==> src/rtl/multi_pulse_timer.sv <==
// multi_pulse_timer: NUM_CH independent delayed-pulse generators on one clock.
// Each channel latches delay/width on trigger, waits, drives out for width cycles, then pulses done.
module multi_pulse_timer #(
    parameter int WIDTH           = 24,
    parameter int NUM_CH          = 4,
    parameter int RETRIGGER       = 0,
    parameter int OUT_ACTIVE_HIGH = 1
) (
    input  logic                      clk,
    input  logic                      reset,
    input  logic [NUM_CH-1:0]         trigger,
    input  logic [NUM_CH-1:0]         abort,
    input  logic [NUM_CH*WIDTH-1:0]   delay,
    input  logic [NUM_CH*WIDTH-1:0]   width,
    output logic [NUM_CH-1:0]         out,
    output logic [NUM_CH-1:0]         busy,
    output logic [NUM_CH-1:0]         done,
    output logic [NUM_CH-1:0]         overrun
);

    typedef enum logic [1:0] {ST_IDLE, ST_DELAY, ST_ACTIVE} state_t;

    localparam logic             ACT_LVL = (OUT_ACTIVE_HIGH != 0);
    localparam logic             RETRIG  = (RETRIGGER != 0);
    localparam logic [WIDTH-1:0] ONE     = WIDTH'(1);

    state_t            state_q [NUM_CH];
    state_t            state_d [NUM_CH];
    logic [WIDTH-1:0]  cnt_q   [NUM_CH];
    logic [WIDTH-1:0]  cnt_d   [NUM_CH];
    logic [WIDTH-1:0]  d_lat_q [NUM_CH];
    logic [WIDTH-1:0]  d_lat_d [NUM_CH];
    logic [WIDTH-1:0]  w_lat_q [NUM_CH];
    logic [WIDTH-1:0]  w_lat_d [NUM_CH];
    logic [WIDTH-1:0]  delay_ch [NUM_CH];
    logic [WIDTH-1:0]  width_ch [NUM_CH];
    logic [NUM_CH-1:0] done_q, done_d;
    logic [NUM_CH-1:0] overrun_q, overrun_d;

    for (genvar g = 0; g < NUM_CH; g++) begin : g_unpack
        assign delay_ch[g] = delay[g*WIDTH +: WIDTH];
        assign width_ch[g] = width[g*WIDTH +: WIDTH];
    end

    always_ff @(posedge clk or posedge reset) begin
        if (reset) begin
            for (int i = 0; i < NUM_CH; i++) begin
                state_q[i] <= ST_IDLE;
                cnt_q[i]   <= '0;
                d_lat_q[i] <= '0;
                w_lat_q[i] <= '0;
            end
            done_q    <= '0;
            overrun_q <= '0;
        end else begin
            state_q   <= state_d;
            cnt_q     <= cnt_d;
            d_lat_q   <= d_lat_d;
            w_lat_q   <= w_lat_d;
            done_q    <= done_d;
            overrun_q <= overrun_d;
        end
    end

    // Terminal compares stop at latch-1, so the counter can never wrap.
    always_comb begin
        logic fin;
        fin       = 1'b0;
        state_d   = state_q;
        cnt_d     = cnt_q;
        d_lat_d   = d_lat_q;
        w_lat_d   = w_lat_q;
        done_d    = '0;
        overrun_d = '0;
        for (int i = 0; i < NUM_CH; i++) begin
            fin = 1'b0;
            case (state_q[i])
                ST_DELAY: begin
                    if (cnt_q[i] == d_lat_q[i] - ONE) begin
                        cnt_d[i] = '0;
                        if (w_lat_q[i] != '0) begin
                            state_d[i] = ST_ACTIVE;
                        end else begin
                            state_d[i] = ST_IDLE;
                            done_d[i]  = 1'b1;
                            fin        = 1'b1;
                        end
                    end else begin
                        cnt_d[i] = cnt_q[i] + ONE;
                    end
                end
                ST_ACTIVE: begin
                    if (cnt_q[i] == w_lat_q[i] - ONE) begin
                        cnt_d[i]   = '0;
                        state_d[i] = ST_IDLE;
                        done_d[i]  = 1'b1;
                        fin        = 1'b1;
                    end else begin
                        cnt_d[i] = cnt_q[i] + ONE;
                    end
                end
                default: ;
            endcase

            // Abort dominates everything, including a same-edge trigger or completion.
            if (abort[i]) begin
                state_d[i] = ST_IDLE;
                cnt_d[i]   = '0;
                done_d[i]  = 1'b0;
            end else if (trigger[i]) begin
                if (state_q[i] == ST_IDLE || RETRIG || fin) begin
                    d_lat_d[i] = delay_ch[i];
                    w_lat_d[i] = width_ch[i];
                    cnt_d[i]   = '0;
                    if (delay_ch[i] != '0) begin
                        state_d[i] = ST_DELAY;
                    end else if (width_ch[i] != '0) begin
                        state_d[i] = ST_ACTIVE;
                    end else begin
                        state_d[i] = ST_IDLE;
                        done_d[i]  = 1'b1;
                    end
                end else begin
                    overrun_d[i] = 1'b1;
                end
            end
        end
    end

    always_comb begin
        out  = '0;
        busy = '0;
        for (int i = 0; i < NUM_CH; i++) begin
            busy[i] = (state_q[i] != ST_IDLE);
            out[i]  = (state_q[i] == ST_ACTIVE) ? ACT_LVL : ~ACT_LVL;
        end
    end

    assign done    = done_q;
    assign overrun = overrun_q;

endmodule

==> config.mk <==
export PLATFORM = asap7
export DESIGN_NAME = multi_pulse_timer
export DESIGN_NICKNAME = d
export VERILOG_FILES = /design/src/rtl/multi_pulse_timer.sv
export SDC_FILE = /design/constraint.sdc
export NUM_CORES = 1
export LEC_CHECK = 0
export BUFFER_PORTS_ARGS = -buffer_cell BUFx2_ASAP7_75t_R
export CELL_PAD_IN_SITES_DETAIL_PLACEMENT = 0
export CELL_PAD_IN_SITES_GLOBAL_PLACEMENT = 1
export CORE_MARGIN = 1
export CORE_UTILIZATION = 45
export CORNER = TC
export CTS_BUF_LIST = BUFx16f_ASAP7_75t_R
export DETAILED_ROUTE_END_ITERATION = 8
export MAX_ROUTING_LAYER = M5
export PLACE_DENSITY = 0.74
export SLEW_MARGIN = 10
export SYNTH_ARGS = -nofsm -noshare
export SYNTH_HDL_FRONTEND = slang
export SYNTH_SLANG_ARGS = --single-unit
==> constraint.sdc <==
# times in ps, capacitances in fF
create_clock -name clk -period 1570 [get_ports clk]
set_input_delay 0 -clock clk [delete_from_list [all_inputs] [get_ports clk]]
set_output_delay 0 -clock clk [all_outputs]
set_load 1 [all_outputs]
==> asap7_excerpts/config.mk <==
# Some lines of asap7/config.mk
# A value set with ?= is a default, which the design's own settings replace.
export DONT_USE_CELLS          = *x1p*_ASAP7* *xp*_ASAP7*
export DONT_USE_CELLS          += SDF* ICG*
export IO_PLACER_H             ?= M4
export IO_PLACER_V             ?= M5
export MIN_ROUTING_LAYER       ?= M2
export MIN_CLK_ROUTING_LAYER   ?= M4
export MAX_ROUTING_LAYER       ?= M7
==> asap7_excerpts/tech.lef <==
# Some lines of asap7/lef/asap7_tech_1x_201209.lef
LAYER M2
  TYPE ROUTING ;
  DIRECTION HORIZONTAL ;
  WIDTH 0.018 ;
  PITCH 0.045 0.036 ;
END M2
LAYER M3
  TYPE ROUTING ;
  DIRECTION VERTICAL ;
  PITCH 0.036 ;
  WIDTH 0.018 ;
END M3
LAYER M4
  TYPE ROUTING ;
  DIRECTION HORIZONTAL ;
  PITCH 0.048 ;
  WIDTH 0.024 ;
END M4
LAYER M5
  TYPE ROUTING ;
  DIRECTION VERTICAL ;
  PITCH 0.048 ;
  WIDTH 0.024 ;
END M5
LAYER M6
  TYPE ROUTING ;
  DIRECTION HORIZONTAL ;
  PITCH 0.064 ;
  WIDTH 0.032 ;
END M6
LAYER M7
  TYPE ROUTING ;
  DIRECTION VERTICAL ;
  PITCH 0.064 ;
  WIDTH 0.032 ;
  TYPE ROUTING ;
  DIRECTION VERTICAL ;
END M7
# Some lines of asap7/lef/asap7sc7p5t_28_R_1x_220121a.lef
SITE asap7sc7p5t
  CLASS CORE ;
  SIZE 0.054 BY 0.270 ;
END asap7sc7p5t
==> asap7_excerpts/setRC.tcl <==
# Some lines of asap7/setRC.tcl
# Resistance in kohm and capacitance in fF, per um of wire. Final timing uses extracted values instead.
set_layer_rc -layer M2 -resistance 4.62311E-02 -capacitance 1.84542E-01
set_layer_rc -layer M3 -resistance 3.63251E-02 -capacitance 1.53955E-01
set_layer_rc -layer M4 -resistance 2.03083E-02 -capacitance 1.89434E-01
set_layer_rc -layer M5 -resistance 1.93005E-02 -capacitance 1.71593E-01
set_layer_rc -layer M6 -resistance 1.18619E-02 -capacitance 1.76146E-01
set_layer_rc -layer M7 -resistance 1.25311E-02 -capacitance 1.47030E-01
set_wire_rc -signal -resistance 3.23151E-02 -capacitance 1.73323E-01
set_wire_rc -clock -resistance 5.13971E-02 -capacitance 1.44549E-01
==> asap7_excerpts/cells.lib <==
/* Excerpt of the cell library that the flow read, with its values unchanged. It holds, for a
   selection of cell families, the type with the most instances after synthesis of the first run. It
   also covers part of the worst setup path after synthesis of the first run. Delay tables are given
   for some arcs of that path. Units and nominal conditions, the same in each file, are given once.
   Other cells, attributes and tables are omitted. */
/* asap7/lib/NLDM/asap7sc7p5t_INVBUF_RVT_TT_nldm_220122.lib.gz */
library (asap7sc7p5t_INVBUF_RVT_TT_nldm_211120) {
  delay_model : table_lookup;
  capacitive_load_unit (1,ff);
  leakage_power_unit : "1pW";
  time_unit : "1ps";
  voltage_unit : "1V";
  nom_temperature : 25;
  nom_voltage : 0.7;
  operating_conditions (PVT_0P7V_25C) {
    process : 1;
    temperature : 25;
    voltage : 0.7;
  }
  lu_table_template (delay_template_7x7_x1) {
    variable_1 : input_net_transition;
    variable_2 : total_output_net_capacitance;
  }
  cell (BUFx3_ASAP7_75t_R) {
    area : 0.08748;
    pin (Y) {
      direction : output;
      function : "A";
      max_capacitance : 92.16;
      timing () {
        related_pin : "A";
        timing_sense : positive_unate;
        timing_type : combinational;
        cell_fall (delay_template_7x7_x1) {
          index_1 ("5, 10, 20, 40, 80, 160, 320");
          index_2 ("1.44, 2.88, 5.76, 11.52, 23.04, 46.08, 92.16");
          values ( \
            "16.6395, 18.8667, 22.6254, 29.2754, 41.9648, 67.0208, 116.975", \
            "18.3329, 20.5664, 24.3236, 30.9962, 43.6936, 68.7655, 118.733", \
            "22.0225, 24.2364, 27.9728, 34.4761, 47.1618, 72.2073, 122.171", \
            "28.2286, 30.5576, 34.4179, 41.1153, 53.6814, 78.6843, 128.637", \
            "36.802, 39.3076, 43.3931, 50.3196, 63.009, 88.0221, 137.98", \
            "48.5232, 51.374, 55.7983, 62.9923, 75.8811, 100.929, 150.946", \
            "64.3952, 67.6884, 72.6856, 80.5673, 93.6845, 118.575, 168.232" \
          );
        }
      }
    }
    pin (A) {
      direction : input;
      capacitance : 0.62959;
    }
  }
  cell (INVx1_ASAP7_75t_R) {
    area : 0.04374;
    leakage_power () {
      value : 51.1588;
    }
    pin (Y) {
      direction : output;
      function : "!A";
      max_capacitance : 46.08;
    }
    pin (A) {
      direction : input;
      capacitance : 0.619928;
    }
  }
}
/* asap7/lib/NLDM/asap7sc7p5t_OA_RVT_TT_nldm_211120.lib.gz */
library (asap7sc7p5t_OA_RVT_TT_nldm_211120) {
  cell (OA21x2_ASAP7_75t_R) {
    area : 0.10206;
    leakage_power () {
      value : 177.822;
    }
    pin (Y) {
      direction : output;
      function : "(A1 * B) + (A2 * B)";
      max_capacitance : 92.16;
    }
    pin (A1) {
      direction : input;
      capacitance : 0.554684;
    }
    pin (A2) {
      direction : input;
      capacitance : 0.584891;
    }
    pin (B) {
      direction : input;
      capacitance : 0.572654;
    }
  }
}
/* asap7/lib/NLDM/asap7sc7p5t_SEQ_RVT_TT_nldm_220123.lib */
library (asap7sc7p5t_SEQ_RVT_TT_nldm_220123) {
  cell (DFFASRHQNx1_ASAP7_75t_R) {
    area : 0.37908;
    leakage_power () {
      value : 288.555;
    }
    pin (QN) {
      direction : output;
      function : "IQN";
      max_capacitance : 46.08;
    }
    pin (CLK) {
      direction : input;
      capacitance : 0.462899;
    }
    pin (D) {
      direction : input;
      capacitance : 0.561679;
    }
    pin (RESETN) {
      direction : input;
      capacitance : 0.73979;
    }
    pin (SETN) {
      direction : input;
      capacitance : 1.07945;
    }
    ff (IQN,IQNN) {
      clear : "!SETN";
      clocked_on : "CLK";
      next_state : "!D";
      preset : "!RESETN";
    }
  }
}
/* asap7/lib/NLDM/asap7sc7p5t_SIMPLE_RVT_TT_nldm_211120.lib.gz */
library (asap7sc7p5t_SIMPLE_RVT_TT_nldm_211120) {
  lu_table_template (delay_template_7x7_x1) {
    variable_1 : input_net_transition;
    variable_2 : total_output_net_capacitance;
  }
  cell (AND5x2_ASAP7_75t_R) {
    area : 0.2916;
    pin (Y) {
      direction : output;
      function : "(A * B * C * D * E)";
      max_capacitance : 368.64;
      timing () {
        related_pin : "C";
        timing_sense : positive_unate;
        timing_type : combinational;
        cell_rise (delay_template_7x7_x1) {
          index_1 ("5, 10, 20, 40, 80, 160, 320");
          index_2 ("5.76, 11.52, 23.04, 46.08, 92.16, 184.32, 368.64");
          values ( \
            "47.7684, 60.8943, 84.6525, 130.54, 221.767, 404.058, 768.442", \
            "49.0335, 62.1607, 85.9195, 131.814, 223.032, 405.324, 769.707", \
            "51.1995, 64.3256, 88.0872, 133.978, 225.208, 407.501, 771.886", \
            "55.0268, 68.1517, 91.9185, 137.802, 229.038, 411.333, 775.716", \
            "61.122, 74.5395, 98.4885, 144.426, 235.673, 417.982, 782.352", \
            "69.8202, 83.3575, 107.537, 154.046, 245.269, 427.517, 791.893", \
            "80.4755, 94.3333, 118.669, 165.045, 256.803, 439.288, 803.796" \
          );
        }
      }
    }
    pin (A) {
      direction : input;
      capacitance : 0.997415;
    }
    pin (B) {
      direction : input;
      capacitance : 0.948971;
    }
    pin (C) {
      direction : input;
      capacitance : 0.977818;
    }
    pin (D) {
      direction : input;
      capacitance : 0.947618;
    }
    pin (E) {
      direction : input;
      capacitance : 0.934934;
    }
  }
  cell (OR5x1_ASAP7_75t_R) {
    area : 0.11664;
    pin (Y) {
      direction : output;
      function : "(A) + (B) + (C) + (D) + (E)";
      max_capacitance : 46.08;
      timing () {
        related_pin : "C";
        timing_sense : positive_unate;
        timing_type : combinational;
        cell_fall (delay_template_7x7_x1) {
          index_1 ("5, 10, 20, 40, 80, 160, 320");
          index_2 ("0.72, 1.44, 2.88, 5.76, 11.52, 23.04, 46.08");
          values ( \
            "43.0348, 47.5751, 54.8242, 66.6973, 87.219, 125.387, 200.241", \
            "44.1317, 48.6544, 55.9246, 67.7961, 88.3239, 126.508, 201.35", \
            "46.1618, 50.6988, 57.9767, 69.8347, 90.3825, 128.526, 203.373", \
            "50.0224, 54.5835, 61.8386, 73.7033, 94.2386, 132.428, 207.255", \
            "56.4011, 61.1034, 68.5777, 80.5696, 101.269, 139.418, 214.275", \
            "65.8652, 70.776, 78.4537, 90.8087, 111.851, 150.493, 225.353", \
            "80.3674, 85.7189, 93.9004, 106.673, 128.13, 166.921, 242.318" \
          );
        }
      }
    }
    pin (A) {
      direction : input;
      capacitance : 0.516661;
    }
    pin (B) {
      direction : input;
      capacitance : 0.469667;
    }
    pin (C) {
      direction : input;
      capacitance : 0.468006;
    }
    pin (D) {
      direction : input;
      capacitance : 0.468636;
    }
    pin (E) {
      direction : input;
      capacitance : 0.505944;
    }
  }
}
## Cells and area after synthesis of the first run, for the excerpt's cell types

Cells by type:

| library cell | number | area (um2) |
|---|---|---|
| OA21x2 | 338 | 34.496 |
| DFFASRHQNx1 | 304 | 115.240 |
| INVx1 | 223 | 9.754 |
| OR5x1 | 64 | 7.465 |
| BUFx3 | 16 | 1.400 |
| AND5x2 | 6 | 1.750 |
| other types (40) | 1938 | 202.662 |
| total | 2889 | 372.767 |

## Worst setup path after synthesis of the first run, arc by arc

OpenSTA, ideal clock, no wires.

- Path kind: register to register
- Launch clock arrival: 0.0 ps

Arc by arc:

| library cell | timing arc | edges | input transition (ps) | fanout | load (fF) | arc delay (ps) | arrival at the output (ps) |
|---|---|---|---|---|---|---|---|
| DFFASRHQNx1 | CLK -> QN | rise -> rise | 0.0 | 6 | 5.10 | 74.1 | 74.1 |
| AND5x2 | C -> Y | rise -> rise | 57.7 | 2 | 1.56 | 48.1 | 122.2 |
| BUFx4f | A -> Y | rise -> rise | 18.0 | 10 | 6.71 | 25.1 | 147.3 |
| AND4x1 | B -> Y | rise -> rise | 18.8 | 4 | 3.08 | 43.0 | 190.2 |
| XNOR2x2 | A -> Y | rise -> fall | 35.1 | 1 | 0.57 | 39.9 | 230.1 |
| OR4x1 | D -> Y | fall -> fall | 9.1 | 1 | 0.47 | 36.1 | 266.2 |
| OR5x1 | C -> Y | fall -> fall | 12.3 | 1 | 0.52 | 43.3 | 309.5 |
| OA33x2 | A1 -> Y | fall -> fall | 14.6 | 2 | 1.12 | 42.1 | 351.6 |
| AO21x1 | A2 -> Y | fall -> fall | 15.8 | 1 | 0.63 | 21.7 | 373.3 |
| BUFx3 | A -> Y | fall -> fall | 9.7 | 8 | 4.74 | 22.9 | 396.1 |
| BUFx2 | A -> Y | fall -> fall | 15.3 | 10 | 9.90 | 37.4 | 433.5 |
| NAND2x1 | B -> Y | fall -> rise | 37.2 | 1 | 0.57 | 16.2 | 449.7 |
| OA21x2 | B -> Y | rise -> rise | 22.2 | 1 | 0.56 | 23.4 | 473.1 |

- Data arrival time: 473.1 ps
- Data required time: 1551.1 ps
- Path slack: 1078.0 ps

==> metrics.md, run 1 <==
| Metric | Value |
|---|---|
| Vias per cell | `7.43` |
| Post-place setup slack | `878 ps` |
| Critical path's largest stage delay | `approximately 130 ps` |
| Critical setup path kind | `flip-flop to flip-flop` |
| Layout Nets | `roughly 4.2k` |
| #FFs+latches synth | `304` |
| Cell Rows | `approximately 110` |
| ANT cells | `0` |
| I/O pin count | `218` |
| Synthesis-to-layout area growth | `22.4%` |
| Clock Tree Root | `BUFx16f` |
| Post-synthesis cell area | `373 µm²` |
| Setup ws final | `856 ps` |
| H-Tree Depth | `1` |
| Vias in the first global route | `about 29k` |
| Total net switching power | `256 µW` |
| WL/cell | `2.28 µm` |
| Layout cell share with drive strength beyond 1 | `45.4%` |
| Worst Setup End Kind | `flip-flop` |
| RSZ-0062 raised after global routing | `false` |
| Hpwl dp | `6620 µm` |
| WP data required | `1631 ps` |
| Worst-Margin Slew | `about 240 ps` |
| Ys async rst share | `100%` |
| Sequential share of power | `37.6%` |
| Final Slew Violations | `0` |
| # fillers | `4,133` |
| Final Skew | `8.37 ps` |
| Post-route ant nets | `0` |
| Peak VDD IR | `between 0.8 and 0.9 mV` |
| Fin crit period | `714 ps` |
| Post-route setup TNS | `0 ps` |
| Gpl congestion | `0.650` |
| GRT Residual Overflow | `0` |
| Final hold vios | `0` |
| Worst R2R Path Depth | `8` |
| Largest net degree at the start of global routing | `84` |
| Leading cell type in the layout, fill and taps excluded | `BUFx2` |
| Gate power share | `approximately 37%` |
| Die extent in x | `30.8 µm` |
| Status | `finished, final reports clean` |
| GRT Total Usage | `between 10% and 20%` |
| Number of library cell types mapped by synthesis | `46` |
| Post-route DRC violation count | `0` |
| Die area | `roughly 950 µm²` |
| Worst hold slack | `~2.9 ps` |
| Top_reg_cell synth | `DFFASRHQNx1` |
| Internal cell power | `~470 µW` |
| CP max-delay cell | `NAND2x1` |
| Worst-path fanout max | `50` |
| Critical path's top delay family | `buffers and inverters` |
| Slew margin rel. | `23.9%` |
| Worst EP arrival | `774 ps` |
| Fmax | `around 1.4 GHz` |
| Drt first pass iters | `4` |
| Mapped Cells | `2,889` |
| Post-route clock period utilization | `45.5%` |
| Clock-pin slew on the worst setup and hold paths | `15 ps` |
| Synthesized area per cell | `approximately 0.13 µm²` |
| Sw frac | `between 30% and 40%` |
| Leakage Power | `0.353 µW` |
| Commonest cells after routing, fill and taps aside | `947 x BUFx2, 338 x OA21x2, 304 x DFFASRHQNx1, 304 x TIEHIx1, 223 x INVx1` |
| Final setup fails | `0` |
| Hold WC Path Type | `input pin to asynchronous set/reset pin` |
| Critical Path Stages | `8` |
| Detailed router's first-iteration violation count | `641` |
| Num CTS Buffers | `20` |
| Starting density of the core | `45.3%` |
| Clk network pwr share | `roughly 26%` |
| # clock sinks | `~300` |
| Core area | `822 µm²` |
| Max Cap Violations | `0` |
| CTS tree | `built` |
| Clock latency on the worst-skew pair | `78 ps` |
| CP startpoint kind | `flip-flop` |
| Area of the multi-input gates | `232 µm²` |
| Fraction of the yosys area taken by sequential cells | `30.9%` |
| Sequential cell area | `115 µm²` |
| Total number of vias | `31.6k` |
| Die Y-Extent | `30.8 µm` |
| Routed Wire Length | `9700 µm` |
| Power Dens Cells | `1580 nW/µm²` |
| First-pass GRT wire length | `approximately 15,000 µm` |
| Crit path buf inv count | `3` |
| Clock Tree Buf Depth | `3` |
| Critical path cell sequence | `INVx1 > NAND2x1 > OR4x1 > OA33x2 > AO21x2 > BUFx3 > OA21x2 > BUFx2` |
| Yosys warns | `1` |
| Number of port buffers | `217` |
## cell usage after synthesis, types with 43 or more instances
cell	number	area share, %
OR2x2	43	1.0
INVx1	223	2.6
AND5x1	43	1.3
AND3x1	179	4.2
AND4x1	110	3.0
BUFx2	176	3.4
XOR2x2	78	3.4
XNOR2x2	197	8.5
AND2x2	97	2.3
NAND2x1	222	5.2
OR4x1	98	2.7
DFFASRHQNx1	304	31
OR3x1	183	4.3
NOR2x1	176	4.1
AO21x1	136	3.2
OA21x2	338	9.3
OR5x1	64	2.0
## logic make-up (layout without fill, tap and decap cells)
logic type	count (synthesis)	count (layout)	share of synthesized area, %
buffers and inverters	425	1216	6.81
AOI/OAI and AO/OA	614	614	17.7
xor gates and xnor gates	275	275	11.8
other	1	304	0.0117
DFF	304	304	30.9
and+or+nand+nor	1270	1270	32.7
## final timing paths
check,startpoint,to,slack [ps]
max in group asynchronous,reset,d_lat_q[27],1395
worst max-delay path,state_q[7],d_lat_q[89],856
worst min register to register,d_lat_q[23],d_lat_q[23],81
worst min-delay path,reset,w_lat_q[4],3
min in group clk,width[13],w_lat_q[85],5
worst max register to register,state_q[7],d_lat_q[89],856
## state kept, by name, indices dropped and copies added, names as in the netlist
register  flops
cnt_q        96
state_q       8
overrun       4
done          4
w_lat_q      96
d_lat_q      96
## metrics by stage
stage	area [µm²]	total power [µW]	cells	util (%)
final	456	723	4249	55.5
after global routing	456	745	4249	55.5
after CTS	454	719	4224	55.3
after detailed placement	395	490	3483	48.0
after global placement	395	488	3483	48.0
after floorplan	386	464	3192	-
## area by class of cell
class	instances	share of cell area (%)
tie	304	2.92
inverter	223	2.15
clock inverter	15	0.256
tap	266	1.70
sequential	304	25.3
clock buffer	21	1.48
timing repair buffer	957	15.3
multi-input combinational	2159	50.9
## per-layer routing
metal	wire (µm)	part of all wire, %	global-route usage [%]	up-vias
M7	0	0	-	-
M6	0	0	-	0
M3	4970	51	25.7	1809
M4	795	8.2	1.81	203
M1	-	-	-	12000
M5	202	2.1	1.75	0
M2	3740	38	28.0	17600
## power by group through the flow
stage	Combinational [µW]	Sequential (µW)	Clock (µW)
5_1_grt	275	274	196
6_report	264	272	187
3_3_place_gp	213	274	0
4_1_cts	259	271	189
2_1_floorplan	207	257	0
3_5_place_dp	215	275	0
## worst reg2reg max path, stage delays in order, from the launching register on
cell	delay, ps
DFFASRHQNx1	91
INVx1	97
NAND2x1	137
OR4x1	48
OA33x2	27
AO21x2	101
BUFx3	103
OA21x2	76
BUFx2	19
## repair_timing
item / in CTS / in global routing
setup buffers: 0 / 0
gates resized for setup: 0 / 0
hold endpoints to repair: 268 / 25
hold buffers: 705 / 25
No activity file was read; power rests on OpenSTA's default activity.
==> run 2, diff against run 1 <==
--- a/config.mk
+++ b/config.mk
@@ -14,7 +14,7 @@
 export CTS_BUF_LIST = BUFx16f_ASAP7_75t_R
 export DETAILED_ROUTE_END_ITERATION = 8
 export MAX_ROUTING_LAYER = M5
-export PLACE_DENSITY = 0.74
+export PLACE_DENSITY = 0.77
 export SLEW_MARGIN = 10
 export SYNTH_ARGS = -nofsm -noshare
 export SYNTH_HDL_FRONTEND = slang
==> constraint.sdc (replaced) <==
# times in ps, capacitances in fF
create_clock -name clk -period 606 [get_ports clk]
set_input_delay 0 -clock clk [delete_from_list [all_inputs] [get_ports clk]]
set_output_delay 0 -clock clk [all_outputs]
set_load 1 [all_outputs]
==> metrics.md, run 2 (synthesis gave the netlist of run 1 again) <==
| Metric | Value |
|---|---|
| Status | `finished, final reports clean (unchanged)` |
| Fin crit period | `583 ps (was 714 ps)` |
| Clock-pin slew on the worst setup and hold paths | `15 ps (about the same)` |
| First-pass GRT wire length | `15,300 µm (was 15,000 µm)` |
| Largest net degree at the start of global routing | `75 (was 84)` |
| Critical Path Stages | `11 (was 8)` |
| Leakage Power | `0.359 µW (was 0.353 µW)` |
| Final Slew Violations | `0 (unchanged)` |
| Drt first pass iters | `6 (was 4)` |
| Sequential cell area | `115 µm² (unchanged)` |
| Hold WC Path Type | `input pin to flip-flop (was input pin to asynchronous set/reset pin)` |
| GRT Total Usage | `15.8% (was 15.4%)` |
| Die extent in x | `30.8 µm (unchanged)` |
| Power Dens Cells | `4100 nW/µm² (was 1580 nW/µm²)` |
| GRT Residual Overflow | `0 (unchanged)` |
| Number of port buffers | `217 (unchanged)` |
| Peak VDD IR | `2.50 mV (was 0.893 mV)` |
| Hold Crit Start | `delay[4]` |
| Synthesis-to-layout area growth | `23.2% (was 22.4%)` |
| CTS tree | `built (unchanged)` |
| Worst EP arrival | `644 ps (was 774 ps)` |
| # fillers | `4,093 (was 4,133)` |
| Cell Rows | `106 (unchanged)` |
| Post-CTS setup buffers | `0 (unchanged)` |
| Largest registers | `cnt_q (96), d_lat_q (96), w_lat_q (96) (unchanged)` |
| WP data required | `667 ps (was 1631 ps)` |
| Critical path cell sequence | `AND5x1 > AND4x1 > AND2x2 > XNOR2x2 > OR5x1 > OR4x1 > AO31x2 > BUFx6f > NAND2x1 > OA21x2 > BUFx2 (was INVx1 > NAND2x1 > OR4x1 > OA33x2 > AO21x2 > BUFx3 > OA21x2 > BUFx2)` |
| RR Startpoint | `d_lat_q[49] (was state_q[7])` |
| Layout cell share with drive strength beyond 1 | `45.7% (was 45.4%)` |
| Post-route DRC violation count | `0 (unchanged)` |
| Worst reg2reg endpoint | `d_lat_q[60] (was d_lat_q[89])` |
| H-Tree Depth | `1 (unchanged)` |
| R2R setup slack | `23 ps (was 856 ps)` |
| Area of the multi-input gates | `232 µm² (unchanged)` |
| CP max-delay cell | `AND5x1 (was NAND2x1)` |
| Fmax | `1.71 GHz (was 1.40 GHz)` |
| Layout Nets | `4,200 (was 4,171)` |
| Hpwl dp | `6760 µm (was 6620 µm)` |
| Worst Setup End Kind | `flip-flop (unchanged)` |
| Worst-Margin Slew | `204 ps (was 243 ps)` |
| Internal cell power | `1210 µW (was 466 µW)` |
| Post-route clock period utilization | `96.2% (was 45.5%)` |
| WL/cell | `2.31 µm (was 2.28 µm)` |
| Final std cells w/o fill | `4,277 (was 4,249)` |
| Hold depth | `5` |
| Core area | `822 µm² (unchanged)` |
| Placed cells | `3,515 (was 3,483)` |
| Clock latency on the worst-skew pair | `80 ps (was 78 ps)` |
| Commonest cells after routing, fill and taps aside | `943 x BUFx2, 338 x OA21x2, 304 x DFFASRHQNx1, 304 x TIEHIx1, 223 x INVx1 (was 947 x BUFx2, 338 x OA21x2, 304 x DFFASRHQNx1, 304 x TIEHIx1, 223 x INVx1)` |
| Clk network pwr share | `25.7% (was 25.9%)` |
| Final hold vios | `0 (unchanged)` |
| Clock Tree Buf Depth | `3 (unchanged)` |
| Post-place setup slack | `54.6 ps (was 878 ps)` |
| Dpl cell area | `398 µm² (was 395 µm²)` |
| Vias per cell | `7.45 (was 7.43)` |
| Total net switching power | `668 µW (was 256 µW)` |
| Clock Tree Root | `BUFx16f (unchanged)` |
| Post-route setup TNS | `0 ps (unchanged)` |
| Final Skew | `8.59 ps (was 8.37 ps)` |
| Num CTS Buffers | `20 (unchanged)` |
| Worst-path fanout max | `34 (was 50)` |
| Vias in the first global route | `29.5k (was 29.4k)` |
| I/O pin count | `218 (unchanged)` |
| Post-route ant nets | `0 (unchanged)` |
| CP startpoint kind | `flip-flop (unchanged)` |
| Starting density of the core | `45.3% (unchanged)` |
| RSZ-0062 raised after global routing | `false (unchanged)` |
| Total number of vias | `31.9k (was 31.6k)` |
| Die area | `947 µm² (unchanged)` |
| Final setup fails | `0 (unchanged)` |
| Die Y-Extent | `30.8 µm (unchanged)` |
| Crit path buf inv count | `2 (was 3)` |
| Critical path's largest stage delay | `87 ps (was 134 ps)` |
| Final instance area | `459 µm² (was 456 µm²)` |
| Worst R2R Path Depth | `11 (was 8)` |
| ANT cells | `0 (unchanged)` |
| Critical setup path kind | `flip-flop to flip-flop (unchanged)` |
| Sequential share of power | `37.1% (was 37.6%)` |
| Hold buffers post-CTS | `711 (was 705)` |
| Setup ws final | `22.7 ps (was 856 ps)` |
| Sw frac | `35.5% (was 35.4%)` |
| Worst hold slack | `3.52 ps (was 2.87 ps)` |
| Max Cap Violations | `0 (unchanged)` |
| Gpl congestion | `0.652 (was 0.650)` |
| Critical path's top delay family | `simple AND/OR/NAND/NOR gates (was buffers and inverters)` |
| Detailed router's first-iteration violation count | `733 (was 641)` |
| Gate power share | `37.2% (was 36.5%)` |
| Slew margin rel. | `36.3% (was 23.9%)` |
| # clock sinks | `304 (unchanged)` |
| Routed Wire Length | `9900 µm (was 9700 µm)` |
| Leading cell type in the layout, fill and taps excluded | `BUFx2 (unchanged)` |
| Hold worst-path end | `d_lat_q[76]` |
## run 2: cell types whose count changed in the layout (fill, tap and decap cells not counted), moves of 3 or more
cell	before	now
INVx3	6	3
BUFx2	947	943
BUFx3	9	33
BUFx6f	1	8
## run 2: power groups by stage
stage / clock network [µW] / logic (µW) / registers, µW
finish: 485 / 699 / 698
floorplan: 0 / 535 / 663
detailed placement: 0 / 572 / 707
global placement: 0 / 565 / 706
global route: 506 / 727 / 704
CTS: 489 / 687 / 697
## run 2: layer usage
metal	routed length (µm)	part of all wire, %	up-vias	track usage [%]
M1	-	-	12100	-
M2	3670	37	17700	27.6
M3	5130	52	1911	26.5
M4	841	8.5	222	2.20
M5	254	2.6	0	2.20
M6	0	0	0	-
M7	0	0	-	-
## run 2: metrics by stage
stage	utilization, %	total power, µW
2_1_floorplan	-	1200
4_1_cts	55.7	1870
5_1_grt	55.9	1940
6_report	55.9	1880
3_3_place_gp	48.5	1270
3_5_place_dp	48.5	1280
## run 2: layout make-up
type                    instances  share of cell area (%)
multi-input cells            2159                    50.5
flip-flops and latches        304                    25.1
repair buffers                986                    15.9
tie cells                     304                    2.90
inverters                     223                    2.15
well taps                     266                    1.69
clock buffers                  21                    1.47
clock inverters                14                   0.241
## run 2: worst register-to-register path, delay by kind of cell, from the launching register on
family	cells	stage delay, ps
DFF	1	76
and+or+nand+nor	6	313
AOI/OAI and AO/OA	2	74
buffers and inverters	2	69
xor gates and xnor gates	1	36
## run 2: how the worst max path moves through the flow
stage	slack, ps	start	to
3_3_place_gp	64	d_lat_q[49]	d_lat_q[60]
4_1_cts	36	d_lat_q[49]	d_lat_q[69]
6_report	23	d_lat_q[49]	d_lat_q[60]
3_5_place_dp	55	d_lat_q[49]	d_lat_q[61]
5_1_grt	12	d_lat_q[49]	d_lat_q[68]
2_1_floorplan	114	w_lat_q[74]	w_lat_q[74]
==> run 3, diff against run 2 <==
--- a/config.mk
+++ b/config.mk
@@ -9,12 +9,12 @@
 export CELL_PAD_IN_SITES_DETAIL_PLACEMENT = 0
 export CELL_PAD_IN_SITES_GLOBAL_PLACEMENT = 1
 export CORE_MARGIN = 1
-export CORE_UTILIZATION = 45
+export CORE_UTILIZATION = 40
 export CORNER = TC
 export CTS_BUF_LIST = BUFx16f_ASAP7_75t_R
 export DETAILED_ROUTE_END_ITERATION = 8
 export MAX_ROUTING_LAYER = M5
-export PLACE_DENSITY = 0.77
+export PLACE_DENSITY = 0.7
 export SLEW_MARGIN = 10
 export SYNTH_ARGS = -nofsm -noshare
 export SYNTH_HDL_FRONTEND = slang
==> metrics.md, run 3 (synthesis gave the netlist of run 1 again) <==
| Metric | Value |
|---|---|
| Status | `finished, final reports clean (unchanged)` |
| First-pass GRT wire length | `15,200 µm (was 15,300 µm)` |
| Post-route ant nets | `0 (unchanged)` |
| Routed Wire Length | `9900 µm (about the same)` |
| Number of port buffers | `217 (unchanged)` |
| Cell Rows | `112 (was 106)` |
| DR WL M3 | `5030 µm (was 5130 µm)` |
| RSZ-0062 raised after global routing | `false (unchanged)` |
| Critical setup path kind | `flip-flop to flip-flop (unchanged)` |
| Final hold vios | `0 (unchanged)` |
| Final Slew Violations | `0 (unchanged)` |
| GRT Residual Overflow | `0 (unchanged)` |
| Clock Tree Buf Depth | `3 (unchanged)` |
| Largest net degree at the start of global routing | `119 (was 75)` |
| Commonest cells after routing, fill and taps aside | `958 x BUFx2, 338 x OA21x2, 304 x DFFASRHQNx1, 304 x TIEHIx1, 224 x INVx1 (was 943 x BUFx2, 338 x OA21x2, 304 x DFFASRHQNx1, 304 x TIEHIx1, 223 x INVx1)` |
| M2 wire length | `3890 µm (was 3670 µm)` |
| WL/cell | `2.30 µm (was 2.31 µm)` |
| Synthesis-to-layout area growth | `23.7% (was 23.2%)` |
| Gpl congestion | `0.646 (was 0.652)` |
| Die extent in x | `32.5 µm (was 30.8 µm)` |
| Hpwl dp | `6930 µm (was 6760 µm)` |
| WP data required | `662 ps (was 667 ps)` |
| Detailed router's first-iteration violation count | `662 (was 733)` |
| Clock-pin slew on the worst setup and hold paths | `15 ps (about the same)` |
| Layout Nets | `4,220 (was 4,200)` |
| Fmax | `1.72 GHz (was 1.71 GHz)` |
| Hold WC Path Type | `input pin to flip-flop (unchanged)` |
| Layout cell share with drive strength beyond 1 | `46.0% (was 45.7%)` |
| Fin crit period | `583 ps (about the same)` |
| Hold Crit Start | `width[0] (was delay[4])` |
| Vias per cell | `7.31 (was 7.45)` |
| ANT cells | `0 (unchanged)` |
| H-Tree Depth | `1 (unchanged)` |
| Slew margin rel. | `33.6% (was 36.3%)` |
| Clock latency on the worst-skew pair | `79 ps (was 80 ps)` |
| Final core utilization | `50.1% (was 55.9%)` |
| # clock sinks | `304 (unchanged)` |
| Final Skew | `8.96 ps (was 8.59 ps)` |
| Worst-Margin Slew | `212 ps (was 204 ps)` |
| Setup ws final | `23.0 ps (was 22.7 ps)` |
| Post-route clock period utilization | `96.2% (about the same)` |
| I/O pin count | `218 (unchanged)` |
| Worst-path fanout max | `28 (was 34)` |
| GRT Total Usage | `14.1% (was 15.8%)` |
| Drt first pass iters | `4 (was 6)` |
| Post-CTS setup buffers | `0 (unchanged)` |
| CP startpoint kind | `flip-flop (unchanged)` |
| Vias in the first global route | `29.0k (was 29.5k)` |
| Leakage Power | `0.361 µW (was 0.359 µW)` |
| Max Cap Violations | `0 (unchanged)` |
| Die Y-Extent | `32.5 µm (was 30.8 µm)` |
| Die area | `1060 µm² (was 947 µm²)` |
| Power Dens Cells | `4070 nW/µm² (was 4100 nW/µm²)` |
| Clock Tree Root | `BUFx16f (unchanged)` |
| Total number of vias | `31.5k (was 31.9k)` |
| Worst Setup End Kind | `flip-flop (unchanged)` |
| Post-place setup slack | `45.8 ps (was 54.6 ps)` |
| Largest registers | `cnt_q (96), d_lat_q (96), w_lat_q (96) (unchanged)` |
| Crit path launch | `w_lat_q[74] (was d_lat_q[49])` |
| Peak VDD IR | `2.38 mV (was 2.50 mV)` |
| CTS tree | `built (unchanged)` |
| Post-route setup TNS | `0 ps (unchanged)` |
| Post-route DRC violation count | `0 (unchanged)` |
| Final setup fails | `0 (unchanged)` |
| Core area | `921 µm² (was 822 µm²)` |
| RR Startpoint | `w_lat_q[74] (was d_lat_q[49])` |
| Starting density of the core | `40.5% (was 45.3%)` |
| Num CTS Buffers | `20 (unchanged)` |
| Placed cells | `3,535 (was 3,515)` |
| Worst EP arrival | `639 ps (was 644 ps)` |
| Final std cells w/o fill | `4,312 (was 4,277)` |
| Worst hold slack | `3.51 ps (was 3.52 ps)` |
| Leading cell type in the layout, fill and taps excluded | `BUFx2 (unchanged)` |
| M4 WL post-DR | `721 µm (was 841 µm)` |
| Hold buffers post-CTS | `715 (was 711)` |
## run 3: worst paths after layout
| kind | end | slack (ps) | depth (start not counted) |
|---|---|---|---|
| max | w_lat_q[78] | 23 | 11 |
| min | w_lat_q[72] | 4 | 5 |
| max reg2reg | w_lat_q[78] | 23 | 11 |
| min reg2reg | d_lat_q[23] | 79 | 2 |
| max in group asynchronous | d_lat_q[49] | 462 | 8 |
| min in group asynchronous | cnt_q[47] | 20 | 7 |
## run 3: critical path, cell delays in order (launching register included)
cell and delay [ps]:
DFFASRHQNx1 82, AND5x2 66, AND4x1 67, AND3x1 38
XNOR2x2 38, OR5x1 46, OA33x2 44, AO21x2 60
BUFx6f 49, NAND2x1 19, OA21x2 25, BUFx2 17
## run 3: final cells by class
class,instances,area [µm²]
well taps,281,8.19
clock inverters,14,0.962
flip-flops and latches,304,115
inverters,223,9.86
tie cells,304,13.3
multi-input cells,2159,232
fillers,4619,460
repair buffers,1006,74.9
clock buffers,21,6.74
## run 3: per-layer routing
layer  part of all wire [%]  GRT usage [%]  up-vias
M1                        -              -    12100
M2                       39           25.5    17500
M3                       51           23.2     1685
M4                      7.3           1.65      236
M5                      2.5           1.93        0
M6                        0              -        0
M7                        0              -        -
## run 3: power by group
part           total (µW)  switching [µW]  internal (µW)
Sequential            698             136            562
Clock                 476             229            246
Combinational         703             295            407
## run 3: per-stage QoR
stage | total power [µW] | area [µm²]
after floorplan | 1200 | 386
after global placement | 1280 | 399
after detailed placement | 1280 | 399
after CTS | 1870 | 459
after global routing | 1940 | 461
final | 1880 | 461
